===== src/rtl/whack_pkg.sv =====
// Shared types and constants for the whack-a-mole game engine.
package whack_pkg;

  typedef enum logic [2:0] {IDLE, SPAWN, WAIT, GAP, DONE} game_state_t;

  // Fibonacci taps 16,14,13,11 expressed as bit positions 15,13,12,10
  localparam logic [15:0] LFSR_TAPS    = 16'hB400;
  localparam logic [15:0] DEFAULT_SEED = 16'hACE1;

endpackage


===== src/rtl/whack_lfsr.sv =====
// Free-running Fibonacci LFSR; shifts left every cycle, feedback enters at bit 0.
module whack_lfsr
  import whack_pkg::*;
#(
  parameter int              WIDTH = 16,
  parameter logic [WIDTH-1:0] SEED = WIDTH'(DEFAULT_SEED)
) (
  input  logic             clk,
  input  logic             rst_n,
  output logic [WIDTH-1:0] lfsr
);

  logic fb;

  assign fb = ^(lfsr & WIDTH'(LFSR_TAPS));

  always_ff @(posedge clk or negedge rst_n) begin
    if (!rst_n) lfsr <= SEED;
    else        lfsr <= {lfsr[WIDTH-2:0], fb};
  end

endmodule


===== src/rtl/whack_game_core.sv =====
// Whack-a-mole game engine: LFSR mole pick, per-mole timeout, hit/miss scoring, wrong-press lockout.
// Optional WHACK_WRONG_PENALTY_EN: each cycle with a wrong press costs one point (floor 0).
module whack_game_core
  import whack_pkg::*;
#(
  parameter int          N_MOLES     = 8,
  parameter int          SCORE_W     = 8,
  parameter int          TIMEOUT_CYC = 50000,
  parameter int          GAP_CYC     = 1000,
  parameter int          ROUNDS      = 20,
  parameter logic [15:0] LFSR_SEED   = DEFAULT_SEED,
  localparam int         IDX_W       = $clog2(N_MOLES),
  localparam int         RND_W       = $clog2(ROUNDS + 1)
) (
  input  logic               clk,
  input  logic               rst_n,
  input  logic               start,
  input  logic [N_MOLES-1:0] btn,
  output logic [N_MOLES-1:0] mole_onehot,
  output logic [IDX_W-1:0]   mole_idx,
  output logic [SCORE_W-1:0] score,
  output logic [SCORE_W-1:0] misses,
  output logic [N_MOLES-1:0] lockout,
  output logic [RND_W-1:0]   round_cnt,
  output logic               busy,
  output logic               game_over
);

  localparam int TMR_W = $clog2(TIMEOUT_CYC);
  localparam int GAP_W = (GAP_CYC > 1) ? $clog2(GAP_CYC) : 1;
  localparam logic [IDX_W:0] N_EXT  = (IDX_W + 1)'(N_MOLES);
  localparam logic [IDX_W:0] N_LAST = (IDX_W + 1)'(N_MOLES - 1);

  game_state_t        state, state_next;
  logic [15:0]        lfsr;
  logic [N_MOLES-1:0] btn_q, press, mole_sel;
  logic [IDX_W-1:0]   prev_idx, sel_idx;
  logic [IDX_W:0]     r_fold;
  logic [TMR_W-1:0]   timer;
  logic [GAP_W-1:0]   gap_cnt;
  logic               hit, miss, wrong, clr_game, do_spawn, gap_last;
  logic               unused_lfsr_hi;

  whack_lfsr #(
    .WIDTH (16),
    .SEED  (LFSR_SEED)
  ) u_lfsr (
    .clk   (clk),
    .rst_n (rst_n),
    .lfsr  (lfsr)
  );

  assign unused_lfsr_hi = ^lfsr[15:IDX_W];

  assign press       = btn & ~btn_q & ~lockout;
  assign mole_sel    = N_MOLES'(1) << mole_idx;
  assign mole_onehot = (state == WAIT) ? mole_sel : '0;
  assign busy        = (state == SPAWN) || (state == WAIT) || (state == GAP);
  assign game_over   = (state == DONE);
  assign gap_last    = (gap_cnt == GAP_W'(GAP_CYC - 1));

  // Fold the raw LFSR slice into range, then step past the previous mole
  always_comb begin
    r_fold = {1'b0, lfsr[IDX_W-1:0]};
    if (r_fold >= N_EXT) r_fold = r_fold - N_EXT;
    sel_idx = r_fold[IDX_W-1:0];
    if (sel_idx == prev_idx) begin
      sel_idx = (r_fold == N_LAST) ? '0 : sel_idx + IDX_W'(1);
    end
  end

  always_ff @(posedge clk or negedge rst_n) begin
    if (!rst_n) state <= IDLE;
    else        state <= state_next;
  end

  always_comb begin
    state_next = state;
    hit        = 1'b0;
    miss       = 1'b0;
    wrong      = 1'b0;
    clr_game   = 1'b0;
    do_spawn   = 1'b0;
    case (state)
      IDLE, DONE: begin
        if (start) begin
          clr_game   = 1'b1;
          state_next = SPAWN;
        end
      end
      SPAWN: begin
        do_spawn   = 1'b1;
        state_next = WAIT;
      end
      WAIT: begin
        if (|(press & mole_sel)) begin
          hit        = 1'b1;
          state_next = GAP;
        end else if (timer == '0) begin
          miss       = 1'b1;
          state_next = GAP;
        end else if (|press) begin
          wrong = 1'b1;
        end
      end
      GAP: begin
        if (gap_last) state_next = (round_cnt == RND_W'(ROUNDS)) ? DONE : SPAWN;
      end
      default: state_next = IDLE;
    endcase
  end

  always_ff @(posedge clk or negedge rst_n) begin
    if (!rst_n) begin
      btn_q     <= '0;
      mole_idx  <= '0;
      prev_idx  <= '0;
      timer     <= '0;
      gap_cnt   <= '0;
      score     <= '0;
      misses    <= '0;
      round_cnt <= '0;
      lockout   <= '0;
    end else begin
      btn_q <= btn;
      if (clr_game) begin
        score     <= '0;
        misses    <= '0;
        round_cnt <= '0;
        lockout   <= '0;
      end
      if (do_spawn) begin
        mole_idx <= sel_idx;
        prev_idx <= sel_idx;
        lockout  <= '0;
        timer    <= TMR_W'(TIMEOUT_CYC - 1);
      end else if ((state == WAIT) && (timer != '0)) begin
        timer <= timer - TMR_W'(1);
      end
      if (hit) begin
        if (score != '1) score <= score + SCORE_W'(1);
        round_cnt <= round_cnt + RND_W'(1);
      end
      if (miss) begin
        if (misses != '1) misses <= misses + SCORE_W'(1);
        round_cnt <= round_cnt + RND_W'(1);
      end
      if (wrong) begin
        lockout <= lockout | press;
`ifdef WHACK_WRONG_PENALTY_EN
        if (score != '0) score <= score - SCORE_W'(1);
`endif
      end
      if ((state == GAP) && !gap_last) gap_cnt <= gap_cnt + GAP_W'(1);
      else                             gap_cnt <= '0;
    end
  end

endmodule

===== config.mk =====
export PLATFORM = asap7
export DESIGN_NAME = whack_game_core
export DESIGN_NICKNAME = d
export VERILOG_FILES = /design/src/rtl/whack_pkg.sv /design/src/rtl/whack_lfsr.sv /design/src/rtl/whack_game_core.sv
export SDC_FILE = /design/constraint.sdc
export NUM_CORES = 1
export LEC_CHECK = 0
export BUFFER_PORTS_ARGS = -buffer_cell BUFx2_ASAP7_75t_R
export CAP_MARGIN = 30
export CORE_UTILIZATION = 45
export CORNER = BC
export CTS_BUF_LIST = BUFx4_ASAP7_75t_R
export DETAILED_ROUTE_END_ITERATION = 16
export PLACE_DENSITY = 0.7
export SYNTH_ARGS = -nofsm -noshare
export SYNTH_HDL_FRONTEND = slang
export SYNTH_SLANG_ARGS = --single-unit

===== constraint.sdc =====
# times in ps, capacitances in fF
create_clock -name clk -period 690 [get_ports clk]
set_input_delay 69 -clock clk [delete_from_list [all_inputs] [get_ports clk]]
set_output_delay 69 -clock clk [all_outputs]
set_load 5 [all_outputs]

===== asap7_excerpts/config.mk =====
# Some lines of asap7/config.mk
# A value set with ?= is a default, which the design's own settings replace.
export DONT_USE_CELLS          = *x1p*_ASAP7* *xp*_ASAP7*
export DONT_USE_CELLS          += SDF* ICG*
export PLACE_DENSITY ?= 0.60
export MIN_ROUTING_LAYER       ?= M2
export MIN_CLK_ROUTING_LAYER   ?= M4
export MAX_ROUTING_LAYER       ?= M7

===== asap7_excerpts/tech.lef =====
# Some lines of asap7/lef/asap7_tech_1x_201209.lef
LAYER M1
  TYPE ROUTING ;
  DIRECTION VERTICAL ;
  PITCH 0.036 ;
  WIDTH 0.018 ;
END M1
LAYER M2
  TYPE ROUTING ;
  DIRECTION HORIZONTAL ;
  WIDTH 0.018 ;
  PITCH 0.045 0.036 ;
END M2
LAYER M3
  TYPE ROUTING ;
  DIRECTION VERTICAL ;
  PITCH 0.036 ;
  WIDTH 0.018 ;
END M3
LAYER M4
  TYPE ROUTING ;
  DIRECTION HORIZONTAL ;
  PITCH 0.048 ;
  WIDTH 0.024 ;
END M4
LAYER M5
  TYPE ROUTING ;
  DIRECTION VERTICAL ;
  PITCH 0.048 ;
  WIDTH 0.024 ;
END M5
LAYER M6
  TYPE ROUTING ;
  DIRECTION HORIZONTAL ;
  PITCH 0.064 ;
  WIDTH 0.032 ;
END M6
LAYER M7
  TYPE ROUTING ;
  DIRECTION VERTICAL ;
  PITCH 0.064 ;
  WIDTH 0.032 ;
  TYPE ROUTING ;
  DIRECTION VERTICAL ;
END M7
# Some lines of asap7/lef/asap7sc7p5t_28_R_1x_220121a.lef
SITE asap7sc7p5t
  CLASS CORE ;
  SIZE 0.054 BY 0.270 ;
END asap7sc7p5t

===== asap7_excerpts/setRC.tcl =====
# Some lines of asap7/setRC.tcl
# kohm/um and fF/um, for estimates until the routed wires are extracted.
set_layer_rc -layer M2 -resistance 4.62311E-02 -capacitance 1.84542E-01
set_layer_rc -layer M3 -resistance 3.63251E-02 -capacitance 1.53955E-01
set_layer_rc -layer M4 -resistance 2.03083E-02 -capacitance 1.89434E-01
set_layer_rc -layer M5 -resistance 1.93005E-02 -capacitance 1.71593E-01
set_layer_rc -layer M6 -resistance 1.18619E-02 -capacitance 1.76146E-01
set_layer_rc -layer M7 -resistance 1.25311E-02 -capacitance 1.47030E-01
set_wire_rc -signal -resistance 3.23151E-02 -capacitance 1.73323E-01
set_wire_rc -clock -resistance 5.13971E-02 -capacitance 1.44549E-01

===== asap7_excerpts/cells.lib =====
/* An excerpt, not the whole library; the values are those that the flow read. Cells: for some kinds
   of gate, the type with the most instances after synthesis (run 1). Some cells of the worst setup
   path after synthesis (run 1) are included. Some of that path's arcs have their delay table, with
   only the index points near the path's slews and loads. All files have the units and conditions of
   the first. Other cells, attributes and tables are omitted. */
/* asap7/lib/NLDM/asap7sc7p5t_AO_RVT_FF_nldm_211120.lib.gz */
library (asap7sc7p5t_AO_RVT_FF_nldm_211120) {
  delay_model : table_lookup;
  capacitive_load_unit (1,ff);
  leakage_power_unit : "1pW";
  time_unit : "1ps";
  voltage_unit : "1V";
  input_threshold_pct_fall : 50;
  input_threshold_pct_rise : 50;
  nom_temperature : 0;
  nom_voltage : 0.77;
  output_threshold_pct_fall : 50;
  output_threshold_pct_rise : 50;
  slew_lower_threshold_pct_fall : 10;
  slew_lower_threshold_pct_rise : 10;
  slew_upper_threshold_pct_fall : 90;
  slew_upper_threshold_pct_rise : 90;
  operating_conditions (PVT_0P77V_0C) {
    process : 1;
    temperature : 0;
    voltage : 0.77;
  }
  cell (AO21x1_ASAP7_75t_R) {
    area : 0.08748;
    leakage_power () {
      value : 82.0151;
    }
    pin (Y) {
      direction : output;
      function : "(A1 * A2) + (B)";
    }
    pin (A1) {
      direction : input;
      capacitance : 0.620008;
    }
    pin (A2) {
      direction : input;
      capacitance : 0.634173;
    }
    pin (B) {
      direction : input;
      capacitance : 0.634463;
    }
  }
}
/* asap7/lib/NLDM/asap7sc7p5t_INVBUF_RVT_FF_nldm_220122.lib.gz */
library (asap7sc7p5t_INVBUF_RVT_FF_nldm_211120) {
  lu_table_template (delay_template_7x7_x1) {
    variable_1 : input_net_transition;
    variable_2 : total_output_net_capacitance;
  }
  cell (BUFx2_ASAP7_75t_R) {
    area : 0.0729;
    pin (Y) {
      direction : output;
      function : "A";
      timing () {
        related_pin : "A";
        timing_sense : positive_unate;
        timing_type : combinational;
        cell_rise (delay_template_7x7_x1) {
          index_1 ("10, 20, 40");
          index_2 ("5.76, 11.52");
          values ( \
            "20.7855, 28.5441", \
            "23.4934, 31.2509", \
            "27.2907, 35.1222" \
          );
        }
      }
    }
    pin (A) {
      direction : input;
      capacitance : 0.577042;
    }
  }
  cell (INVx1_ASAP7_75t_R) {
    area : 0.04374;
    leakage_power () {
      value : 32.6162;
    }
    pin (Y) {
      direction : output;
      function : "!A";
      timing () {
        related_pin : "A";
        timing_sense : negative_unate;
        timing_type : combinational;
        cell_rise (delay_template_7x7_x1) {
          index_1 ("20, 40");
          index_2 ("1.44, 2.88, 5.76");
          values ( \
            "11.5546, 16.0743, 23.6779", \
            "15.3862, 21.4407, 30.6086" \
          );
        }
      }
    }
    pin (A) {
      direction : input;
      capacitance : 0.683716;
    }
  }
}
/* asap7/lib/NLDM/asap7sc7p5t_SIMPLE_RVT_FF_nldm_211120.lib.gz */
library (asap7sc7p5t_SIMPLE_RVT_FF_nldm_250407) {
  lu_table_template (delay_template_7x7) {
    variable_1 : input_net_transition;
    variable_2 : total_output_net_capacitance;
  }
  cell (AND3x1_ASAP7_75t_R) {
    area : 0.08748;
    cell_leakage_power : 64.4823;
    leakage_power () {
      value : 64.4823;
    }
    pin (Y) {
      direction : output;
      function : "(A * B * C)";
      timing () {
        related_pin : "B";
        timing_sense : positive_unate;
        timing_type : combinational;
        cell_rise (delay_template_7x7) {
          index_1 ("10, 20, 40");
          index_2 ("1.44, 2.88, 5.76");
          values ( \
            "20.3156, 24.7689, 32.771", \
            "22.1907, 26.653, 34.652", \
            "24.9614, 29.5257, 37.6974" \
          );
        }
      }
    }
    pin (A) {
      direction : input;
      capacitance : 0.653322;
    }
    pin (B) {
      direction : input;
      capacitance : 0.612447;
    }
    pin (C) {
      direction : input;
      capacitance : 0.645417;
    }
  }
}
/* asap7/lib/NLDM/asap7sc7p5t_SEQ_RVT_FF_nldm_220123.lib */
library (asap7sc7p5t_SEQ_RVT_FF_nldm_220123) {
  lu_table_template (delay_template_7x7) {
    variable_1 : input_net_transition;
    variable_2 : total_output_net_capacitance;
  }
  cell (DFFASRHQNx1_ASAP7_75t_R) {
    area : 0.37908;
    leakage_power () {
      value : 190.671;
    }
    pin (QN) {
      direction : output;
      function : "IQN";
      timing () {
        related_pin : "CLK";
        timing_sense : non_unate;
        timing_type : rising_edge;
        cell_fall (delay_template_7x7) {
          index_1 ("5, 10, 20");
          index_2 ("2.88, 5.76");
          values ( \
            "46.7566, 56.3899", \
            "48.2945, 57.9249", \
            "51.0991, 60.73" \
          );
        }
      }
    }
    pin (CLK) {
      direction : input;
      capacitance : 0.503152;
    }
    pin (D) {
      direction : input;
      capacitance : 0.623429;
    }
    pin (RESETN) {
      direction : input;
      capacitance : 0.802909;
    }
    pin (SETN) {
      direction : input;
      capacitance : 1.16446;
    }
    ff (IQN,IQNN) {
      clear : "!SETN";
      clocked_on : "CLK";
      next_state : "!D";
      preset : "!RESETN";
    }
  }
}

# The excerpt's cells in the synthesized netlist (run 1)
synth_cells_by_type:
  columns: ["lib_cell", "n", "total_area_um2"]
  rows:
  - ["DFFASRHQNx1", 85, 32.222]
  - ["INVx1", 55, 2.406]
  - ["AND3x1", 41, 3.587]
  - ["AO21x1", 28, 2.449]
  - ["BUFx2", 5, 0.364]
  - ["other types (34)", 204, 22.861]
  - ["total", 418, 63.890]

# Slew, load and delay along the worst setup path after synthesis (run 1)
# OpenSTA, ideal clock, no wires.
synth_launch:
  path_type: "reg2out"
  launch_clk_at_ps: 0.0
synth_arcs:
  columns: ["lib_cell", "pins", "edges", "input_slew_ps", "fanout", "load_fF", "arc_delay_ps"]
  rows:
  - ["DFFASRHQNx1", "CLK->QN", "rise->fall", 0.0, 6, 3.63, 47.7]
  - ["INVx1", "A->Y", "fall->rise", 30.4, 5, 3.04, 19.3]
  - ["AND3x1", "B->Y", "rise->rise", 24.9, 6, 3.75, 29.8]
  - ["BUFx2", "A->Y", "rise->rise", 26.9, 10, 6.30, 25.5]
  - ["AND2x2", "B->Y", "rise->rise", 21.9, 2, 1.29, 18.8]
  - ["AND3x1", "C->Y", "rise->rise", 8.4, 1, 5.00, 30.5]
synth_capture:
  arrival_ps: 171.7
  required_ps: 621.0
  slack_ps: 449.3

==> results.cfg, run 1 <==
[clocking]
cts_hold_buf = 0
root_buffer = BUFx4
cts_setup_buffers = 0
cts_sinks = 85
numCtsBuffers = 9
tritoncts = built
htreeDepth = 3
clock_latency_ps = 49
clockBufferDepth = 2
clk_pin_slew_worst_paths_ps = 20
cts_resized = 0

[placed_design]
dp_hpwl_um = 853
place_congestion = 0.543
placed_cell_area_um2 = 72.7
place_ws_ps = 400
numPlacedInstances = 629
port_buffers = 52

[critical_path]
r2r_slack_ps = 393
r2r_end = round_cnt[2]$_DFFE_PN0P_
required_ps = 621
worst-setup-path-type = reg -> out
worst_setup_path_end_kind = primary output
r2r-start = prev_idx[0]$_DFFE_PN0P_
r2r.worst_path.cells = 6
cp-start-kind = flop
crit_arrival_ps = 246
cp_max_fo = 15

[sta]
relSlewSlack = 0.578
drv_slew = 0
finalSetupViolations = 0
rsz0062_at_grt = false
finClkSkew_ps = 3.32
final.setup.tns_ps = 0
worst_slew_pin_slew_ps = 135
fin_crit_sh = 0.456
fin_ws_ps = 375
layout_min_cycle_time_ps = 315
final-hold-violation-count = 0
holdWs_ps = 19.2
max_freq_ghz = 3.18

[floorplanning]
coreArea_um2 = 138
initial_core_util = 0.463
fp.dieArea_um2 = 194
dieWidth_um = 13.9
fp.dieH_um = 13.9
rows = 43
io_pins = 53

[layout]
layout-drive-gt1-share = 0.277
fillCellCount = 676
utilization = 0.538
ff_latch_area_um2 = 32.2
antenna_cells = 0
layout.nets = 565
final_cell_mix = DFFASRHQNx1, TIEHIx1, INVx1
finish.instance_area_um2 = 74.2
multiInputGateArea_um2 = 27.8
area_growth_pct = 16.1
final_cells = 645

[drt]
drt_iter0_drc = 171
wl_per_cell_um = 1.85
postRouteAntennaNets = 0
firstDrtPassIters = 4
viasPerCell = 6.90
wl_mm = 1.19
vias = 4449
drc = 0

[hold_path]
hold_end = btn_q[0]$_DFF_PN0_
min_from = btn[0]
hp-class = in -> reg
whs_path_depth = 1

[logic_synthesis]
synth.avg_cell_area_um2 = 0.153
netlist_area_um2 = 63.9
synth_cell_type_count = 39
synthCells = 418
synth_compound_area_frac = 0.133
netlist_top_cells_area = DFFASRHQNx1, AND3x1, AO21x1
ys.flop_type = DFFASRHQNx1
synth-simple-area-share = 0.254
synth_area_leader_cell = DFFASRHQNx1
ys_warn_count = 1
synth-seq-cells = 85
yosysTopAreaCellShare = 0.504
synthArstFlopShare = 1.00
synth_comb_area_leader = simple AND/OR/NAND/NOR gates
synth_xor_area_frac = 0.0477
synth_fa_ha_area_frac = 0
synth-seq-area-share = 0.504

[power_and_ir_drop]
power.density_mw_per_mm2 = 7340
ir_drop_v = 0.00299
leakagePower_nw = 35.3
power_uw = 544

[global_route]
grt_first_pass_wirelength_mm = 1.93
grt_pass1_vias = 4045
grt_overflow = 0
grt_max_degree = 47
gr-usage-all-layers = 0.0759

[run]
drv_cap = 0

[run_status]
outcome = complete, no violations
## layout make-up
| class | instances | area share |
|---|---|---|
| Sequential cell | 85 | 0.435 |
| Multi-Input combinational cell | 262 | 0.375 |
| Timing Repair Buffer | 53 | 0.0523 |
| Tie cell | 85 | 0.0501 |
| Inverter | 58 | 0.0348 |
| Tap cell | 86 | 0.0338 |
| Clock buffer | 11 | 0.0151 |
| Clock inverter | 5 | 0.00472 |
## per-layer routing
layer,global-route usage,vias to the layer above,routed length [µm]
M7,0,-,0
M6,0,0,0
M5,0.0242,0,26
M4,0.0281,33,127
M3,0.145,272,584
M2,0.177,2503,455
M1,-,1641,-
## critical path: stages, from the launching register on
cell         delay, ps
DFFASRHQNx1         55
INVx1               22
AND3x1              51
AND2x2              27
AND3x1              19
BUFx2               21
## worst max path at each step
stage	endpoint	depth (start not counted)	slack (ps)	start
after global routing	mole_onehot[6]	5	365	state[1]$_DFFE_PN0P_
final	mole_onehot[6]	5	375	state[1]$_DFFE_PN0P_
after global placement	round_cnt[1]$_DFFE_PN0P_	7	404	btn[3]
after floorplan	mole_onehot[5]	5	449	state[1]$_DFFE_PN0P_
after detailed placement	round_cnt[2]$_DFFE_PN0P_	6	400	prev_idx[0]$_DFFE_PN0P_
after CTS	mole_onehot[6]	5	376	state[1]$_DFFE_PN0P_
## sequential cells by signal (all words and copies together), names as in the netlist
name         cells
state            3
round_cnt        5
u_lfsr.lfsr     16
lockout          8
timer           16
score            8
btn_q            8
gap_cnt         10
prev_idx         3
misses           8
## synth_stat cells (4+ instances only)
| cell | instances |
|---|---|
| OA21x2 | 8 |
| AO32x1 | 9 |
| AO22x1 | 5 |
| BUFx4f | 4 |
| XNOR2x2 | 10 |
| XOR2x2 | 9 |
| AND2x2 | 21 |
| NAND2x1 | 18 |
| DFFASRHQNx1 | 85 |
| AND4x2 | 7 |
| OA211x2 | 9 |
| BUFx2 | 5 |
| AO21x1 | 28 |
| OR5x1 | 4 |
| INVx1 | 55 |
| OAI21x1 | 9 |
| AOI21x1 | 4 |
| OR3x1 | 20 |
| NOR2x1 | 11 |
| AND3x1 | 41 |
| OR4x1 | 8 |
| OR2x2 | 7 |
| AND4x1 | 15 |
## power breakdown
part | switching [mW] | total [mW] | internal (mW)
logic | 0.147 | 0.242 | 0.0944
clock network | 0.0640 | 0.105 | 0.0413
registers | 0.0333 | 0.197 | 0.163
## cell families after synthesis
logic type / Yosys count
xor+xnor: 19
buf+inv: 70
flops: 85
simple gates: 165
other cells: 1
compound gates: 78
(Power assumes the default switching activity.)
==> run 2: changes to the inputs <==
Clock period 690 ps to 320 ps, I/O delays scaled along.
==> run 2 against run 1 <==
Net effect: global-route usage is 0.13 points higher; non-clock buffer count is 21 higher; clock skew grew 0.11 ps; largest power group unchanged; critical endpoint is now mole_onehot[5].
==> results.cfg, run 2 (synthesis results as in run 1) <==
[layout]
fillCellCount = 687
final_cell_mix = DFFASRHQNx1, TIEHIx1, BUFx2
layout.nets = 586
layout-drive-gt1-share = 0.303
largest_registers = timer x16, u_lfsr.lfsr x16, gap_cnt x10
area_growth_pct = 19.0
antenna_cells = 0

[floorplanning]
fp.dieArea_um2 = 194
dieWidth_um = 13.9
rows = 43
io_pins = 53
coreArea_um2 = 138
initial_core_util = 0.463
fp.dieH_um = 13.9

[clocking]
cts_sinks = 85
cts_setup_buffers = 0
root_buffer = BUFx4
clock_latency_ps = 49
cts_resized = 0
cts_hold_buf = 17
clk_pin_slew_worst_paths_ps = 21
clockBufferDepth = 2
tritoncts = built
htreeDepth = 3
numCtsBuffers = 9

[power_and_ir_drop]
sequentialPowerShare = 0.351
power.switching_uw = 541
swShare = 0.455
pwr-share-clk = 0.194
p_int_uw = 648
power_mw = 1.19
power.density_mw_per_mm2 = 15600
pwr-share-comb = 0.455
ir_drop_v = 0.00622
leakagePower_nw = 36.6

[drt]
drt_iter0_drc = 93
vias = 4549
postRouteAntennaNets = 0
wl_per_cell_um = 1.82
drc = 0
viasPerCell = 6.83
firstDrtPassIters = 4
wl_mm = 1.21

[sta]
worst_slew_pin_slew_ps = 116
final.setup.tns_ps = 0
finClkSkew_ps = 3.43
relSlewSlack = 0.638
final-hold-violation-count = 0
layout_min_cycle_time_ps = 280
finalSetupViolations = 0
max_freq_ghz = 3.57
fin_crit_sh = 0.875
rsz0062_at_grt = false
drv_slew = 0

[critical_path]
crit_arrival_ps = 248
required_ps = 288
r2r-start = prev_idx[0]$_DFFE_PN0P_
r2r_slack_ps = 45
cp-start-kind = flop
cp_max_fo = 15
critPathCapture = mole_onehot[5]
worst_setup_path_end_kind = primary output
startpoint = state[1]$_DFFE_PN0P_
r2r_end = round_cnt[2]$_DFFE_PN0P_
r2r.worst_path.cells = 6
worst-setup-path-type = reg -> out

[global_route]
grt_pass1_vias = 4215
grt_overflow = 0
grt_max_degree = 59
gr-usage-all-layers = 0.0772
grt_first_pass_wirelength_mm = 1.95

[hold_path]
hp-class = in -> reg

[placed_design]
dp_hpwl_um = 863
port_buffers = 52
place_congestion = 0.536

[run_status]
outcome = complete, no violations

[run]
drv_cap = 0
run 2: cell count changes in the layout (fill, tap and decap cells not counted):
cell,change
BUFx2,+17
BUFx3,+3
BUFx4,-2
BUFx6f,+1
CKINVDCx5p33,+1
INVx2,-1
INVx3,+1
INVx4,-1
INVx5,+2
run 2: metal layers:
layer | wire length [µm] | GRT usage | share of wire
M2 | 478 | 0.180 | 0.39
M3 | 594 | 0.149 | 0.49
M4 | 108 | 0.0263 | 0.089
M5 | 30 | 0.0246 | 0.025
M6 | 0 | 0 | 0
M7 | 0 | 0 | 0
run 2: power by group through the flow:
stage	sequential [mW]	clock, mW	combinational (mW)
final	0.417	0.231	0.541
after global routing	0.422	0.247	0.565
after CTS	0.417	0.235	0.541
after detailed placement	0.425	0	0.535
after global placement	0.423	0	0.531
after floorplan	0.407	0	0.463
run 2: layout make-up:
class                      instances  area [µm²]  area share
multi-input combinational        262        27.8       0.365
clock inverter                     7       0.802      0.0105
timing repair buffer              74        5.53      0.0727
clock buffer                       9       0.919      0.0121
inverter                          58        2.58      0.0339
sequential                        85        32.2       0.424
tie                               85        3.72      0.0489
tap                               86        2.51      0.0330
run 2: per-stage QoR:
stage / setup slack (ps) / utilization / hold slack (ps) / cell area (µm²) / std cells
after floorplan: 82.2 / - / 6.21 / 67.6 / 502
after global placement: 52.8 / 0.530 / 31.4 / 73.1 / 633
after detailed placement: 50.2 / 0.530 / 31.6 / 73.1 / 633
after CTS: 43.1 / 0.551 / 4.72 / 76.0 / 666
after global routing: 34.9 / 0.551 / 3.70 / 76.0 / 666
final: 39.9 / 0.551 / 6.70 / 76.0 / 666
run 2: worst min path at each step:
stage,from,endpoint,slack [ps],cells past startpoint
after detailed placement,u_lfsr.lfsr[3]$_DFF_PN0_,u_lfsr.lfsr[4]$_DFF_PN0_,32,1
final,btn[7],btn_q[7]$_DFF_PN0_,7,3
after floorplan,rst_n,u_lfsr.lfsr[0]$_DFF_PN1_,6,0
after CTS,btn[4],btn_q[4]$_DFF_PN0_,5,3
after global placement,u_lfsr.lfsr[14]$_DFF_PN0_,u_lfsr.lfsr[15]$_DFF_PN1_,31,1
after global routing,btn[4],btn_q[4]$_DFF_PN0_,4,3
run 2: worst max-delay path: stages, from the launching register on:
cell,delay [ps]
DFFASRHQNx1,56
INVx1,23
AND3x1,52
AND2x2,26
AND3x1,19
BUFx2,20
==> run 3: changes to the inputs <==
Settings changed: CORE_UTILIZATION 45 to 50, PLACE_DENSITY 0.7 to 0.75.
==> run 3 against run 2 <==
Net effect: register-to-register slack lost 5 ps; non-clock buffer count shrank 2; sequential share of layout area grew 0.31 points; clock power shrank 4%; maximum frequency shrank 0.21%; global-route usage grew 0.53 points; clock skew grew 0.17 ps; routed wire length shrank 3.7%; largest cell class unchanged; largest power group unchanged; highest routed layer unchanged.
==> results.cfg, run 3 (synthesis results as in run 1) <==
[run_status]
outcome = complete, no violations

[critical_path]
worst_setup_path_end_kind = flop
cp-start-kind = flop
crit_arrival_ps = 315
required_ps = 355
worst-setup-path-type = reg -> reg
cp_max_fo = 12
r2r_slack_ps = 39

[hold_path]
hp-class = in -> async

[placed_design]
numPlacedInstances = 628
place_ws_ps = 46.8
dp_hpwl_um = 848
port_buffers = 52
place_congestion = 0.555

[global_route]
grt_max_degree = 44
grt_overflow = 0
gr-usage-all-layers = 0.0825
grt_pass1_vias = 4214
grt_first_pass_wirelength_mm = 1.94

[clocking]
clockBufferDepth = 2
htreeDepth = 3
tritoncts = built
numCtsBuffers = 9
clock_latency_ps = 49
root_buffer = BUFx4
clk_pin_slew_worst_paths_ps = 20
cts_sinks = 85

[sta]
final.setup.tns_ps = 0
drv_slew = 0
final-hold-violation-count = 0
worst_slew_pin_slew_ps = 155
max_freq_ghz = 3.56
relSlewSlack = 0.515
rsz0062_at_grt = false
finClkSkew_ps = 3.60
fin_ws_ps = 39.3
fin_crit_sh = 0.877
finalSetupViolations = 0
layout_min_cycle_time_ps = 281

[floorplanning]
initial_core_util = 0.514
dieWidth_um = 13.3
coreArea_um2 = 124
rows = 41
io_pins = 53
fp.dieArea_um2 = 177
fp.dieH_um = 13.3

[drt]
wl_mm = 1.17
vias = 4532
postRouteAntennaNets = 0
drt_iter0_drc = 177
viasPerCell = 6.87
firstDrtPassIters = 4
wl_per_cell_um = 1.77
drc = 0

[power_and_ir_drop]
leakagePower_nw = 36.3
power.density_mw_per_mm2 = 15600
ir_drop_v = 0.0100

[layout]
multiInputGateArea_um2 = 27.8
layout-drive-gt1-share = 0.301
largest_registers = timer x16, u_lfsr.lfsr x16, gap_cnt x10
final_cell_mix = DFFASRHQNx1, TIEHIx1, BUFx2
layout.nets = 584
antenna_cells = 0
final_cells = 660
fillCellCount = 618
ff_latch_area_um2 = 32.2
area_growth_pct = 18.2

[run]
drv_cap = 0
-- run 3: cell count changes in the layout (fill, tap and decap cells not counted), sizes merged --
| cell | delta |
|---|---|
| BUF | -2 |
| CKINVDC | -1 |
| INV | +1 |
-- run 3: final cells by class --
class	count	share of cell area
Tie cell	85	0.0492
Clock buffer	9	0.0122
Sequential cell	85	0.427
Multi-Input combinational cell	262	0.368
Inverter	58	0.0342
Timing Repair Buffer	72	0.0711
Tap cell	82	0.0317
Clock inverter	7	0.00695
-- run 3: metal layers --
layer | up-vias | wire, µm | global-route usage
M3 | 278 | 592 | 0.165
M6 | 0 | 0 | 0
M5 | 0 | 30 | 0.0269
M7 | - | 0 | 0
M1 | 1679 | - | -
M4 | 40 | 122 | 0.0269
M2 | 2535 | 422 | 0.188
-- run 3: worst paths after layout --
| kind | depth (start not counted) | endpoint | from |
|---|---|---|---|
| min | 1 | u_lfsr.lfsr[8]$_DFF_PN0_ | rst_n |
| min reg2reg | 1 | u_lfsr.lfsr[6]$_DFF_PN1_ | u_lfsr.lfsr[5]$_DFF_PN1_ |
| max reg2reg | 6 | round_cnt[1]$_DFFE_PN0P_ | prev_idx[1]$_DFFE_PN0P_ |
| min in group clk | 3 | btn_q[4]$_DFF_PN0_ | btn[4] |
| max | 6 | round_cnt[1]$_DFFE_PN0P_ | prev_idx[1]$_DFFE_PN0P_ |
| max in group asynchronous | 2 | round_cnt[1]$_DFFE_PN0P_ | rst_n |
-- run 3: power by group --
part	internal, mW	switching [mW]
Clock	0.0784	0.144
Combinational	0.214	0.332
Sequential	0.352	0.0581
-- run 3: stage by stage --
step	total power, mW	cell area, µm²	hold WS, ps	utilization
final	1.18	75.5	5.16	0.607
after global routing	1.22	75.5	3.86	0.607
after CTS	1.18	75.5	4.97	0.607
after detailed placement	0.960	72.9	31.4	0.586
after global placement	0.952	72.9	31.3	0.586
after floorplan	0.870	67.6	6.21	-
-- run 3: critical path, cell delays in order, from the launching register on --
cell	delay, ps
DFFASRHQNx1	77
AND2x2	30
AO32x1	31
NOR3x2	25
AO21x1	42
AND3x2	31
AO221x2	25
-- run 3: timing repair --
action | 4_1_cts | 5_1_grt
hold buffers | 16 | 0
setup buffers | 0 | 0
resized for setup | 0 | 0
endpoints found under the hold margin | 16 | 0
endpoints found under the setup margin | 0 | 0
